This run uses the IHP SG13G2 PDK with a modified .lib file. The gates' delay, capacitance and power values were changed, so the results differ from those of the original IHP SG13G2. The other PDK files (.lef, .gds, wire RC) are unchanged.

### src/rtl/program_loader_if.sv
// Byte-stream handshake into the program loader: source drives valid/data,
// loader answers with ready; a byte moves on a clock edge with valid & ready.
interface program_loader_if;
   logic       in_valid;
   logic [7:0] in_data;
   logic       in_ready;

   modport master (output in_valid, output in_data, input in_ready);
   modport slave  (input in_valid, input in_data, output in_ready);
endinterface

### src/rtl/program_loader.sv
// Boot loader: assembles a big-endian byte stream into 16-bit words, writes them
// to instruction memory from address 0 and releases the CPU once the XOR checksum matches.
module program_loader #(
   parameter int ADDR_WIDTH = 10
) (
   input  logic                  clock,
   input  logic                  reset,
   program_loader_if.slave       in_if,
   output logic                  imem_we,
   output logic [ADDR_WIDTH-1:0] imem_addr,
   output logic [15:0]           imem_data,
   output logic                  cpu_reset,
   output logic                  done,
   output logic                  error
);

   typedef enum logic [2:0] {
      CNT_HI, CNT_LO, DAT_HI, DAT_LO, WRITE, CHK, DONE, ERR
   } state_t;

   state_t                state, state_nxt;
   logic [15:0]           count;
   logic [ADDR_WIDTH-1:0] word_idx;
   logic [7:0]            csum;
   logic [7:0]            hi_byte;
   logic                  accept;
   logic                  last_word;
   logic [15:0]           cnt_new;
   logic                  too_long;

   assign accept    = in_if.in_valid & in_if.in_ready;
   assign last_word = (32'(word_idx) == (32'(count) - 32'd1));
   assign cnt_new   = {count[15:8], in_if.in_data};
   // A full-capacity image (count == 2**ADDR_WIDTH) is legal; only beyond that overflows.
   assign too_long  = (32'(cnt_new) > (32'd1 << ADDR_WIDTH));

   always_ff @(posedge clock) begin
      if (reset) state <= CNT_HI;
      else       state <= state_nxt;
   end

   always_comb begin
      state_nxt = state;
      case (state)
         CNT_HI: if (accept) state_nxt = CNT_LO;
         CNT_LO: if (accept) begin
            if (cnt_new == 16'd0) state_nxt = CHK;
            else if (too_long)    state_nxt = ERR;
            else                  state_nxt = DAT_HI;
         end
         DAT_HI: if (accept) state_nxt = DAT_LO;
         DAT_LO: if (accept) state_nxt = WRITE;
         WRITE:  state_nxt = last_word ? CHK : DAT_HI;
         CHK:    if (accept) state_nxt = (in_if.in_data == csum) ? DONE : ERR;
         DONE:   state_nxt = DONE;
         ERR:    state_nxt = ERR;
         default: state_nxt = CNT_HI;
      endcase
   end

   always_comb begin
      in_if.in_ready = 1'b0;
      imem_we        = 1'b0;
      done           = 1'b0;
      error          = 1'b0;
      case (state)
         CNT_HI, CNT_LO, DAT_HI, DAT_LO, CHK: in_if.in_ready = ~reset;
         WRITE:   imem_we = 1'b1;
         DONE:    done    = 1'b1;
         ERR:     error   = 1'b1;
         default: ;
      endcase
      cpu_reset = ~done;
   end

   // Address and data are captured with the lo byte so they are stable during WRITE.
   always_ff @(posedge clock) begin
      if (reset) begin
         count     <= 16'd0;
         word_idx  <= '0;
         csum      <= 8'd0;
         imem_addr <= '0;
         imem_data <= 16'd0;
      end else begin
         if (accept && (state != CHK)) csum <= csum ^ in_if.in_data;
         case (state)
            CNT_HI: if (accept) count[15:8] <= in_if.in_data;
            CNT_LO: if (accept) count[7:0]  <= in_if.in_data;
            DAT_HI: if (accept) hi_byte     <= in_if.in_data;
            DAT_LO: if (accept) begin
               imem_addr <= word_idx;
               imem_data <= {hi_byte, in_if.in_data};
            end
            WRITE:  if (!last_word) word_idx <= word_idx + 1'b1;
            default: ;
         endcase
      end
   end

endmodule

### src/flat_wrapper.sv
// flat-port wrapper written by rule: the top's interface ports become plain ports
module program_loader_flat 
#(
   parameter int ADDR_WIDTH = 10
)
  (clock, reset, imem_we, imem_addr, imem_data, cpu_reset, done, error, in_if_in_valid, in_if_in_data, in_if_in_ready);
  program_loader_if in_if_i ();
  input  logic clock;
  input  logic reset;
  output logic imem_we;
  output logic [ADDR_WIDTH-1:0] imem_addr;
  output logic [15:0] imem_data;
  output logic cpu_reset;
  output logic done;
  output logic error;
  input wire logic [$bits(in_if_i.in_valid)-1:0] in_if_in_valid;
  input wire logic [$bits(in_if_i.in_data)-1:0] in_if_in_data;
  output wire logic [$bits(in_if_i.in_ready)-1:0] in_if_in_ready;
  assign in_if_i.in_valid = in_if_in_valid;
  assign in_if_i.in_data = in_if_in_data;
  assign in_if_in_ready = in_if_i.in_ready;
  program_loader #(.ADDR_WIDTH(ADDR_WIDTH)) u_core (.clock(clock), .reset(reset), .in_if(in_if_i), .imem_we(imem_we), .imem_addr(imem_addr), .imem_data(imem_data), .cpu_reset(cpu_reset), .done(done), .error(error));
endmodule
### config.mk
export PLATFORM = ihp-sg13g2
export DESIGN_NAME = program_loader_flat
export DESIGN_NICKNAME = d
export VERILOG_FILES = /design/src/rtl/program_loader_if.sv /design/src/rtl/program_loader.sv /design/src/flat_wrapper.sv
export SDC_FILE = /design/constraint.sdc
export NUM_CORES = 1
export LEC_CHECK = 0
export BUFFER_PORTS_ARGS = -buffer_cell sg13g2_buf_1
export CORE_ASPECT_RATIO = 1.4
export CORE_UTILIZATION = 40
export CTS_CLUSTER_DIAMETER = 30
export DETAILED_ROUTE_END_ITERATION = 6
export LIB_FILES = /design/modified/sg13g2_stdcell_typ_1p20V_25C.lib
export RECOVER_POWER = 50
export SLEW_MARGIN = 10
export SYNTH_ARGS = -nofsm -noshare
export SYNTH_HDL_FRONTEND = slang
export SYNTH_SLANG_ARGS = --single-unit
### constraint.sdc
create_clock -name clock -period 2.56 [get_ports clock]
set_input_delay 0.256 -clock clock [delete_from_list [all_inputs] [get_ports clock]]
set_output_delay 0.256 -clock clock [all_outputs]
set_load 0.02 [all_outputs]
### ihp-sg13g2_excerpts/config.mk
# From ihp-sg13g2/config.mk (excerpt)
# The design's config.mk overrides what is set with ?=.
export DONT_USE_CELLS += \
sg13g2_lgcp_1 \
sg13g2_sighold \
sg13g2_slgcp_1 \
sg13g2_dfrbp_2
export CORE_MARGIN ?= 17.5
export PLACE_DENSITY ?= 0.65
export MIN_ROUTING_LAYER    ?= Metal2
export MAX_ROUTING_LAYER    ?= Metal5
### ihp-sg13g2_excerpts/tech.lef
# From ihp-sg13g2/lef/sg13g2_tech.lef (excerpt)
LAYER Metal2
  TYPE ROUTING ;
  DIRECTION VERTICAL ;
  PITCH 0.48 ;
  WIDTH 0.20 ;
END Metal2
LAYER Metal3
  TYPE ROUTING ;
  DIRECTION HORIZONTAL ;
  PITCH 0.42 ;
  WIDTH 0.20 ;
END Metal3
LAYER Metal4
  TYPE ROUTING ;
  DIRECTION VERTICAL ;
  PITCH 0.48 ;
  WIDTH 0.20 ;
END Metal4
LAYER Metal5
  TYPE ROUTING ;
  DIRECTION HORIZONTAL ;
  PITCH 0.42 ;
  WIDTH 0.20 ;
END Metal5
# From ihp-sg13g2/lef/sg13g2_stdcell.lef (excerpt)
SITE CoreSite
  CLASS CORE ;
  SIZE 0.48 BY 3.78 ;
END CoreSite
### ihp-sg13g2_excerpts/setRC.tcl
# From ihp-sg13g2/setRC.tcl (excerpt)
# Resistance in kohm and capacitance in pF, per um of wire. Final timing uses extracted values instead.
set_layer_rc -layer Metal2 -resistance 2.53519E-03 -capacitance 1.69121E-04
set_layer_rc -layer Metal3 -resistance 1.54329E-03 -capacitance 1.82832E-04
set_layer_rc -layer Metal4 -resistance 6.31424E-04 -capacitance 1.66454E-04
set_layer_rc -layer Metal5 -resistance 6.84051E-04 -capacitance 8.57431E-05
set_wire_rc -signal -resistance 2.07259E-03 -capacitance 1.73072E-04
set_wire_rc -clock -resistance 2.48603E-03 -capacitance 1.44812E-04
### ihp-sg13g2_excerpts/modified/cells.lib
/* modified .lib: these are not the original PDK's values */
/* An excerpt, not the whole library; the values are the modified ones that the flow read. It holds,
   for a selection of cell families, the type with the most total area after synthesis. Some cells
   of the worst setup path after layout are included. Delay tables are given for some arcs of that
   path, cut to the rows and columns near its slews and loads. Where several tables fit an arc's
   edges, the slowest sets its delay; tables that set no delay on this path are left out. The other
   tables are samples, cut to their first index points. Other cells, attributes and tables are
   omitted. */
/* /design/modified/sg13g2_stdcell_typ_1p20V_25C.lib (modified) */
library (sg13g2_stdcell_typ_1p20V_25C) {
  delay_model : table_lookup;
  capacitive_load_unit (1,pf);
  leakage_power_unit : "1pW";
  time_unit : "1ns";
  voltage_unit : "1V";
  nom_voltage : 1.2;
  power_lut_template (POWER_7x7ds1) {
    variable_1 : input_transition_time;
    variable_2 : total_output_net_capacitance;
  }
  lu_table_template (TIMING_DELAY_7x7ds1) {
    variable_1 : input_net_transition;
    variable_2 : total_output_net_capacitance;
  }
  power_lut_template (passive_POWER_7x1ds1) {
    variable_1 : input_transition_time;
  }
  cell (sg13g2_a21oi_1) {
    area : 9.072;
    cell_leakage_power : 151.11;
    pin (Y) {
      direction : "output";
      function : "!((A1*A2)+B1)";
      max_capacitance : 0.3;
      internal_power () {
        related_pin : "B1";
        rise_power (POWER_7x7ds1) {
          index_1 ("0.0186, 0.0966");
          index_2 ("0.001, 0.0234, 0.039");
          values ( \
            "0.00141106, 0.0016926, 0.00166662", \
            "0.00137366, 0.00153601, 0.00156623" \
          );
        }
      }
    }
    pin (A1) {
      direction : "input";
      capacitance : 0.00355643;
    }
    pin (A2) {
      direction : "input";
      capacitance : 0.0035984;
    }
    pin (B1) {
      direction : "input";
      capacitance : 0.00339638;
    }
  }
  cell (sg13g2_a221oi_1) {
    area : 14.5152;
    pin (Y) {
      direction : "output";
      function : "!((A1*A2)+(B1*B2)+C1)";
      max_capacitance : 0.3;
      timing () {
        related_pin : "B1";
        timing_sense : negative_unate;
        timing_type : combinational;
        when : "(A1 * !A2 * B2 * !C1)";
        cell_rise (TIMING_DELAY_7x7ds1) {
          index_1 ("0.0186, 0.0966");
          index_2 ("0.001, 0.0234");
          values ( \
            "0.0763485, 0.236986", \
            "0.097684, 0.26076" \
          );
        }
      }
    }
    pin (A1) {
      direction : "input";
      capacitance : 0.00350053;
    }
    pin (A2) {
      direction : "input";
      capacitance : 0.00354291;
    }
    pin (B1) {
      direction : "input";
      capacitance : 0.00345095;
    }
    pin (B2) {
      direction : "input";
      capacitance : 0.0035643;
    }
    pin (C1) {
      direction : "input";
      capacitance : 0.00336996;
    }
  }
  cell (sg13g2_and2_1) {
    area : 9.072;
    cell_leakage_power : 138.986;
    pin (X) {
      direction : "output";
      function : "(A*B)";
      max_capacitance : 0.3;
      timing () {
        related_pin : "B";
        timing_sense : positive_unate;
        timing_type : combinational;
        cell_rise (TIMING_DELAY_7x7ds1) {
          index_1 ("0.174, 0.3294, 0.6408");
          index_2 ("0.001, 0.0234, 0.039");
          values ( \
            "0.0823162, 0.129772, 0.159053", \
            "0.102687, 0.151834, 0.181063", \
            "0.13058, 0.184911, 0.213826" \
          );
        }
      }
    }
    pin (A) {
      direction : "input";
      capacitance : 0.00284767;
    }
    pin (B) {
      direction : "input";
      capacitance : 0.00284045;
    }
  }
  cell (sg13g2_buf_1) {
    area : 7.2576;
    cell_leakage_power : 182.023;
    pin (X) {
      direction : "output";
      function : "A";
      max_capacitance : 0.3;
      timing () {
        related_pin : "A";
        timing_sense : positive_unate;
        timing_type : combinational;
        cell_rise (TIMING_DELAY_7x7ds1) {
          index_1 ("0.0186, 0.0966");
          index_2 ("0.001, 0.0234, 0.039, 0.0648");
          values ( \
            "0.0352876, 0.0818736, 0.112813, 0.163881", \
            "0.0589118, 0.105952, 0.136941, 0.18793" \
          );
        }
      }
    }
    pin (A) {
      direction : "input";
      capacitance : 0.00192388;
    }
  }
  cell (sg13g2_dfrbpq_1) {
    area : 48.9888;
    cell_leakage_power : 980.191;
    pin (Q) {
      direction : "output";
      function : "IQ";
      max_capacitance : 0.3;
      timing () {
        related_pin : "CLK";
        timing_sense : non_unate;
        timing_type : rising_edge;
        cell_fall (TIMING_DELAY_7x7ds1) {
          index_1 ("0.0186, 0.0966");
          index_2 ("0.0234, 0.039, 0.0648");
          values ( \
            "0.119197, 0.138927, 0.17149", \
            "0.140706, 0.160514, 0.19306" \
          );
        }
      }
    }
    pin (CLK) {
      direction : "input";
      capacitance : 0.00274198;
      internal_power () {
        rise_power (passive_POWER_7x1ds1) {
          index_1 ("0.0186, 0.0966");
          values ( \
            "0.0110468, 0.0106605" \
          );
        }
      }
    }
    pin (D) {
      direction : "input";
      capacitance : 0.00140542;
    }
    pin (RESET_B) {
      direction : "input";
      capacitance : 0.00503579;
    }
    ff (IQ,IQN) {
      clear : "RESET_B'";
      clocked_on : "CLK";
      next_state : "D";
    }
  }
  cell (sg13g2_inv_1) {
    area : 5.4432;
    cell_leakage_power : 85.0543;
    pin (Y) {
      direction : "output";
      function : "!(A)";
      max_capacitance : 0.3;
      timing () {
        related_pin : "A";
        timing_sense : negative_unate;
        timing_type : combinational;
        cell_rise (TIMING_DELAY_7x7ds1) {
          index_1 ("0.0186, 0.0966, 0.174");
          index_2 ("0.001, 0.0234, 0.039");
          values ( \
            "0.0131614, 0.054334, 0.0820077", \
            "0.0254934, 0.0815226, 0.110299", \
            "0.031654, 0.103059, 0.135192" \
          );
        }
      }
    }
    pin (A) {
      direction : "input";
      capacitance : 0.00260938;
    }
  }
  cell (sg13g2_mux2_1) {
    area : 18.144;
    cell_leakage_power : 453.264;
    pin (X) {
      direction : "output";
      function : "(!S*A0)+(S*A1)";
      max_capacitance : 0.3;
      timing () {
        related_pin : "A0";
        timing_sense : positive_unate;
        timing_type : combinational;
        cell_rise (TIMING_DELAY_7x7ds1) {
          index_1 ("0.0186, 0.0966");
          index_2 ("0.001, 0.0234, 0.039");
          values ( \
            "0.0847611, 0.160528, 0.208152", \
            "0.122863, 0.198986, 0.246714" \
          );
        }
      }
    }
    pin (A0) {
      direction : "input";
      capacitance : 0.00275274;
    }
    pin (A1) {
      direction : "input";
      capacitance : 0.00285576;
    }
    pin (S) {
      direction : "input";
      capacitance : 0.00499981;
    }
  }
  cell (sg13g2_nand2_1) {
    area : 7.2576;
    cell_leakage_power : 105.619;
    pin (Y) {
      direction : "output";
      function : "!(A*B)";
      max_capacitance : 0.3;
      internal_power () {
        related_pin : "B";
        rise_power (POWER_7x7ds1) {
          index_1 ("0.0186, 0.0966");
          index_2 ("0.001, 0.0234");
          values ( \
            "0.00212915, 0.00229019", \
            "0.00196264, 0.0021416" \
          );
        }
      }
    }
    pin (A) {
      direction : "input";
      capacitance : 0.00282821;
    }
    pin (B) {
      direction : "input";
      capacitance : 0.00291856;
    }
  }
  cell (sg13g2_nand3b_1) {
    area : 12.7008;
    pin (Y) {
      direction : "output";
      function : "!(!A_N*B*C)";
      max_capacitance : 0.3;
      timing () {
        related_pin : "C";
        timing_sense : negative_unate;
        timing_type : combinational;
        cell_fall (TIMING_DELAY_7x7ds1) {
          index_1 ("0.0186, 0.0966");
          index_2 ("0.001, 0.0234, 0.039");
          values ( \
            "0.0403572, 0.131528, 0.193982", \
            "0.0570985, 0.152057, 0.214846" \
          );
        }
      }
    }
    pin (A_N) {
      direction : "input";
      capacitance : 0.00217811;
    }
    pin (B) {
      direction : "input";
      capacitance : 0.00291363;
    }
    pin (C) {
      direction : "input";
      capacitance : 0.00293004;
    }
  }
  cell (sg13g2_nor4_1) {
    area : 10.8864;
    cell_leakage_power : 182.564;
    pin (Y) {
      direction : "output";
      function : "!(A+B+C+D)";
      max_capacitance : 0.3;
      timing () {
        related_pin : "A";
        timing_sense : negative_unate;
        timing_type : combinational;
        cell_rise (TIMING_DELAY_7x7ds1) {
          index_1 ("0.0186, 0.0966");
          index_2 ("0.001, 0.0234");
          values ( \
            "0.0869025, 0.286952", \
            "0.105871, 0.306505" \
          );
        }
      }
    }
    pin (A) {
      direction : "input";
      capacitance : 0.00286728;
    }
    pin (B) {
      direction : "input";
      capacitance : 0.00288288;
    }
    pin (C) {
      direction : "input";
      capacitance : 0.00285344;
    }
    pin (D) {
      direction : "input";
      capacitance : 0.00271929;
    }
  }
  cell (sg13g2_o21ai_1) {
    area : 9.072;
    cell_leakage_power : 132.972;
    pin (Y) {
      direction : "output";
      function : "!((A1+A2)*B1)";
      max_capacitance : 0.3;
      timing () {
        related_pin : "A1";
        timing_sense : negative_unate;
        timing_type : combinational;
        cell_rise (TIMING_DELAY_7x7ds1) {
          index_1 ("0.0186, 0.0966, 0.174");
          index_2 ("0.001, 0.0234");
          values ( \
            "0.0568153, 0.190083", \
            "0.0810461, 0.217627", \
            "0.0968014, 0.2412" \
          );
        }
      }
    }
    pin (A1) {
      direction : "input";
      capacitance : 0.00367499;
    }
    pin (A2) {
      direction : "input";
      capacitance : 0.00364125;
    }
    pin (B1) {
      direction : "input";
      capacitance : 0.0034985;
    }
  }
  cell (sg13g2_or2_1) {
    area : 9.072;
    cell_leakage_power : 199.917;
    pin (X) {
      direction : "output";
      function : "(A+B)";
      max_capacitance : 0.3;
    }
    pin (A) {
      direction : "input";
      capacitance : 0.00222187;
    }
    pin (B) {
      direction : "input";
      capacitance : 0.00206741;
    }
  }
  cell (sg13g2_or4_1) {
    area : 14.5152;
    pin (X) {
      direction : "output";
      function : "(A+B+C+D)";
      max_capacitance : 0.3;
      timing () {
        related_pin : "D";
        timing_sense : positive_unate;
        timing_type : combinational;
        cell_fall (TIMING_DELAY_7x7ds1) {
          index_1 ("0.0186, 0.0966");
          index_2 ("0.001, 0.0234");
          values ( \
            "0.146346, 0.236537", \
            "0.173239, 0.263798" \
          );
        }
      }
    }
    pin (A) {
      direction : "input";
      capacitance : 0.00232906;
    }
    pin (B) {
      direction : "input";
      capacitance : 0.00224744;
    }
    pin (C) {
      direction : "input";
      capacitance : 0.00221795;
    }
    pin (D) {
      direction : "input";
      capacitance : 0.00214406;
    }
  }
  cell (sg13g2_tiehi) {
    area : 7.2576;
    cell_leakage_power : 88.2605;
    pin (L_HI) {
      direction : "output";
      function : "1";
    }
  }
  cell (sg13g2_xor2_1) {
    area : 14.5152;
    cell_leakage_power : 273.529;
    pin (X) {
      direction : "output";
      function : "(A^B)";
      max_capacitance : 0.3;
      timing () {
        related_pin : "A";
        timing_sense : non_unate;
        timing_type : combinational;
        cell_rise (TIMING_DELAY_7x7ds1) {
          index_1 ("0.0186, 0.0966");
          index_2 ("0.001, 0.0234, 0.039");
          values ( \
            "0.0458064, 0.14872, 0.219206", \
            "0.0681249, 0.174538, 0.245253" \
          );
        }
      }
    }
    pin (A) {
      direction : "input";
      capacitance : 0.00557291;
    }
    pin (B) {
      direction : "input";
      capacitance : 0.00498154;
    }
  }
}
The following results are with the modified .lib, not the original.
* The excerpt's cells in the synthesized netlist
Instances and area:
- dfrbpq_1 | count 71, area of all instances 3478.2 um^2
- nand2_1 | count 102, area of all instances 740.3 um^2
- a21oi_1 | count 56, area of all instances 508.0 um^2
- xor2_1 | count 15, area of all instances 217.7 um^2
- buf_1 | count 28, area of all instances 203.2 um^2
- nor4_1 | count 17, area of all instances 185.1 um^2
- mux2_1 | count 10, area of all instances 181.4 um^2
- and2_1 | count 8, area of all instances 72.6 um^2
- o21ai_1 | count 8, area of all instances 72.6 um^2
- nand3b_1 | count 4, area of all instances 50.8 um^2
- or2_1 | count 5, area of all instances 45.4 um^2
- a221oi_1 | count 3, area of all instances 43.5 um^2
- inv_1 | count 6, area of all instances 32.7 um^2
- or4_1 | count 2, area of all instances 29.0 um^2
- tiehi | count 1, area of all instances 7.3 um^2
- types not in the excerpt (14) | count 81, area of all instances 816.4 um^2
- total | count 417, area of all instances 6684.2 um^2

* Worst setup path after layout, arc by arc
Loads are pin plus wire capacitance. Wire resistance can move a delay away from a plain table lookup.
Launch: path kind register to register, clock arrival at the launching flip-flop 0.1798 ns
Arcs:
- dfrbpq_1 | pins CLK to Q, edge in and out rise to fall, input wire delay 0.0000 ns, slew at the input 0.0174 ns, fanout 7, load 0.0278 pF, arc delay 0.1242 ns, arrival at the output 0.3040 ns
- or3_1 | pins B to X, edge in and out fall to fall, input wire delay 0.0002 ns, slew at the input 0.0517 ns, fanout 4, load 0.0148 pF, arc delay 0.1937 ns, arrival at the output 0.4979 ns
- or4_1 | pins D to X, edge in and out fall to fall, input wire delay 0.0001 ns, slew at the input 0.0725 ns, fanout 2, load 0.0084 pF, arc delay 0.1947 ns, arrival at the output 0.6927 ns
- or2_1 | pins A to X, edge in and out fall to fall, input wire delay 0.0001 ns, slew at the input 0.0596 ns, fanout 1, load 0.0048 pF, arc delay 0.1241 ns, arrival at the output 0.8169 ns
- a221oi_1 | pins B1 to Y, edge in and out fall to rise, input wire delay 0.0000 ns, slew at the input 0.0340 ns, fanout 4, load 0.0214 pF, arc delay 0.2268 ns, arrival at the output 1.0437 ns
- and2_1 | pins B to X, edge in and out rise to rise, input wire delay 0.0001 ns, slew at the input 0.2568 ns, fanout 4, load 0.0176 pF, arc delay 0.1289 ns, arrival at the output 1.1728 ns
- buf_1 | pins A to X, edge in and out rise to rise, input wire delay 0.0001 ns, slew at the input 0.0572 ns, fanout 6, load 0.0320 pF, arc delay 0.1105 ns, arrival at the output 1.2834 ns
- nand3b_1 | pins C to Y, edge in and out rise to fall, input wire delay 0.0004 ns, slew at the input 0.0965 ns, fanout 1, load 0.0055 pF, arc delay 0.0761 ns, arrival at the output 1.3599 ns
- a221oi_1 | pins A2 to Y, edge in and out fall to rise, input wire delay 0.0000 ns, slew at the input 0.0496 ns, fanout 1, load 0.0028 pF, arc delay 0.1170 ns, arrival at the output 1.4770 ns
End of the path: arrival 1.4770 ns, required time 2.6588 ns, path slack 1.1818 ns

The following results are with the modified .lib, not the original.
==> flow_summary.json <==
{
  "syn_area_per_cell_um2": 16.0,
  "cp_slowest_cell": "a221oi_1",
  "wl_per_cell_um": 22.8,
  "setup_tns_ns": 0,
  "io_buffer_count": 41,
  "cts_setup_buffers": 0,
  "timing.final.max_slew_violations": 0,
  "area_growth_syn_to_layout_pct": 23.3,
  "rows": 40,
  "rsz0062_at_grt": "no",
  "violations": "max-fanout violations",
  "cts_tree": "built",
  "ys_seq_elements": 71,
  "peakVddDrop_mv": 4.71,
  "slew_headroom_pct": 87.7,
  "drive_gt1_share_pct": 3.28,
  "synth_top_area_share_pct": 52.0,
  "start_kind": "register",
  "final_common_cell": "nand2_1",
  "final_cell_mix": "nand2_1, dfrbpq_1, tiehi, buf_1, a21oi_1",
  "synth.area.top_cells": "dfrbpq_1, nand2_1, a21oi_1, xor2_1, buf_1",
  "grt_use_metal2_pct": 18.2,
  "ys_types": 29,
  "fin_crit_ns": 1.38,
  "cts.path.max_buffers": 2,
  "die_h_um": 188,
  "drtPass1Iterations": 4,
  "ios": 42,
  "cts_buffers": 17,
  "path_cells": "or3_1 -> or4_1 -> or2_1 -> a221oi_1 -> and2_1 -> buf_1 -> nand3b_1 -> a221oi_1",
  "yosysTopAreaCell": "dfrbpq_1",
  "dp_cells": 522,
  "grt-ovfl-total": 0,
  "grt-busiest-layer": "Metal2",
  "finalHoldViolCount": 0,
  "tapCellCount": 0,
  "clk_pin_slew_ns": 0.02,
  "status": "finished with violations",
  "wl_metal3_mm": 4.69,
  "multi_input_area_mm2": 0.00295,
  "clk_latency_ns": 0.19,
  "ys.warnings.count": 1,
  "design.die.area_mm2": 0.0271,
  "fin_crit_sh_pct": 53.8,
  "worstSetupPathType": "reg2reg",
  "drc": 0,
  "critPathMaxStageDelay_ns": 0.23,
  "finClkSkew_ns": 0.0141,
  "powerDensity_mw_per_mm2": 345,
  "core-area_mm2": 0.0165,
  "die_x_um": 144,
  "seqCellArea_mm2": 0.00348,
  "viasPerCell": 5.48,
  "setup_viol": 0,
  "ys_seq_area_share_pct": 52.0,
  "use_metal4_pct": 0.0169,
  "htreeDepth": 4,
  "gp_congestion": 0.505,
  "fanout_violations": 1,
  "worst_pin_slew_ns": 0.308,
  "antenna_found_initial": 0,
  "cp.required_ns": 2.66,
  "clock_sinks": 71,
  "final_nets": 552,
  "vias": 3002,
  "hold_path_class": "reg2reg",
  "drt_iter0_markers": 160,
  "cts_resized": 0,
  "grt_max_degree": 17,
  "wirelength_mm": 12.5,
  "antenna_left": 0,
  "syn_area_mm2": 0.00668,
  "hpwl_mm": 9.58,
  "drv_cap": 0,
  "fmax_ghz": 0.726,
  "use_metal3_pct": 8.76,
  "nFillCells": 967,
  "grt_pass1_wl_mm": 19.6,
  "hold_buffers": 0,
  "rrSetupSlack_ns": 1.18,
  "power_uw": 2840,
  "metal4WireLength_um": 169,
  "p_leak_uw": 0.852,
  "wl_metal2_mm": 7.59,
  "root_buffer": "buf_8",
  "n_antenna_cell": 0,
  "track_usage_pct": 6.43,
  "stdcell_count": 548,
  "cp_common_cell": "a221oi_1",
  "initial_utilization_pct": 40.6,
  "crit_path_end_kind": "register",
  "netlist_instances": 417,
  "arrival_ns": 1.48,
  "grt_pass1_vias": 2991,
  "crit_fanout": 7
}
logic make-up after synthesis:
kind of cell	Yosys count	synth area share, %
other	1	0.109
AOI/OAI and AO/OA	70	9.91
buffers and inverters	35	3.66
DFF	71	52.0
muxes	10	2.71
and+or+nand+nor	203	25.7
xor gates and xnor gates	27	5.86
report_power, final:
| part | internal [uW] | total (uW) | switching, uW |
|---|---|---|---|
| Sequential | 1590 | 1620 | 29.5 |
| Clock | 712 | 1070 | 360 |
| Combinational | 59.3 | 147 | 87.2 |
flip-flops by register name, summed over array words and instances, names as in the netlist:
register          cells
u_core.csum           8
u_core.word_idx      10
u_core.imem_data     16
u_core.state          3
u_core.imem_addr     10
u_core.hi_byte        8
u_core.count         16
metal layers:
metal   part of all wire, %  up-vias
Metal5                 0.14        -
Metal2                   61     1310
Metal4                  1.4        2
Metal1                    -     1639
Metal3                   38       51
metrics by stage:
stage	util [%]	setup slack, ns	cell area [um2]	hold slack [ns]
after global placement	45.2	1.25	7440	0.170
after detailed placement	45.2	1.21	7440	0.173
after floorplan	-	1.38	7190	0.163
after CTS	50.0	1.20	8240	0.176
final	50.0	1.18	8240	0.170
after global routing	50.0	1.10	8240	0.159
critical path, delay by kind of cell, from the launching register on:
| family | cells | cell delay (ns) |
|---|---|---|
| buf+inv | 1 | 0.11 |
| compound gates | 2 | 0.35 |
| simple gates | 5 | 0.71 |
| flops | 1 | 0.12 |
worst paths after layout:
path	end	from	cells past startpoint
worst max register to register	u_core.state[0]	u_core.count[1]	8
worst max-delay path	u_core.state[0]	u_core.count[1]	8
worst min-delay path	u_core.imem_data[9]	u_core.hi_byte[1]	2
worst min register to register	u_core.imem_data[9]	u_core.hi_byte[1]	2
cells in the mapped netlist:
master / number
and3_1: 5
buf_2: 1
nor2_1: 20
o21ai_1: 8
nor2b_1: 12
inv_1: 6
and2_1: 8
xor2_1: 15
a221oi_1: 3
or3_1: 3
nand3b_1: 4
dfrbpq_1: 71
a21oi_2: 1
mux2_1: 10
buf_1: 28
nand4_1: 4
tiehi: 1
nand2b_1: 11
nand3_1: 5
nor4_1: 17
or4_1: 2
a21oi_1: 56
a21o_1: 1
nand2_1: 102
a22oi_1: 1
or2_1: 5
xnor2_1: 12
nor3_1: 4
and4_1: 1
cell type report:
cell class                 instances  share of cell area, %
sequential                        71                   42.2
inverter                           6                  0.396
tie                               71                   6.25
timing repair buffer              64                   5.64
multi-input combinational        310                   35.8
clock buffer                      17                   9.09
clock inverter                     9                  0.594
(Power assumes the default switching activity.)
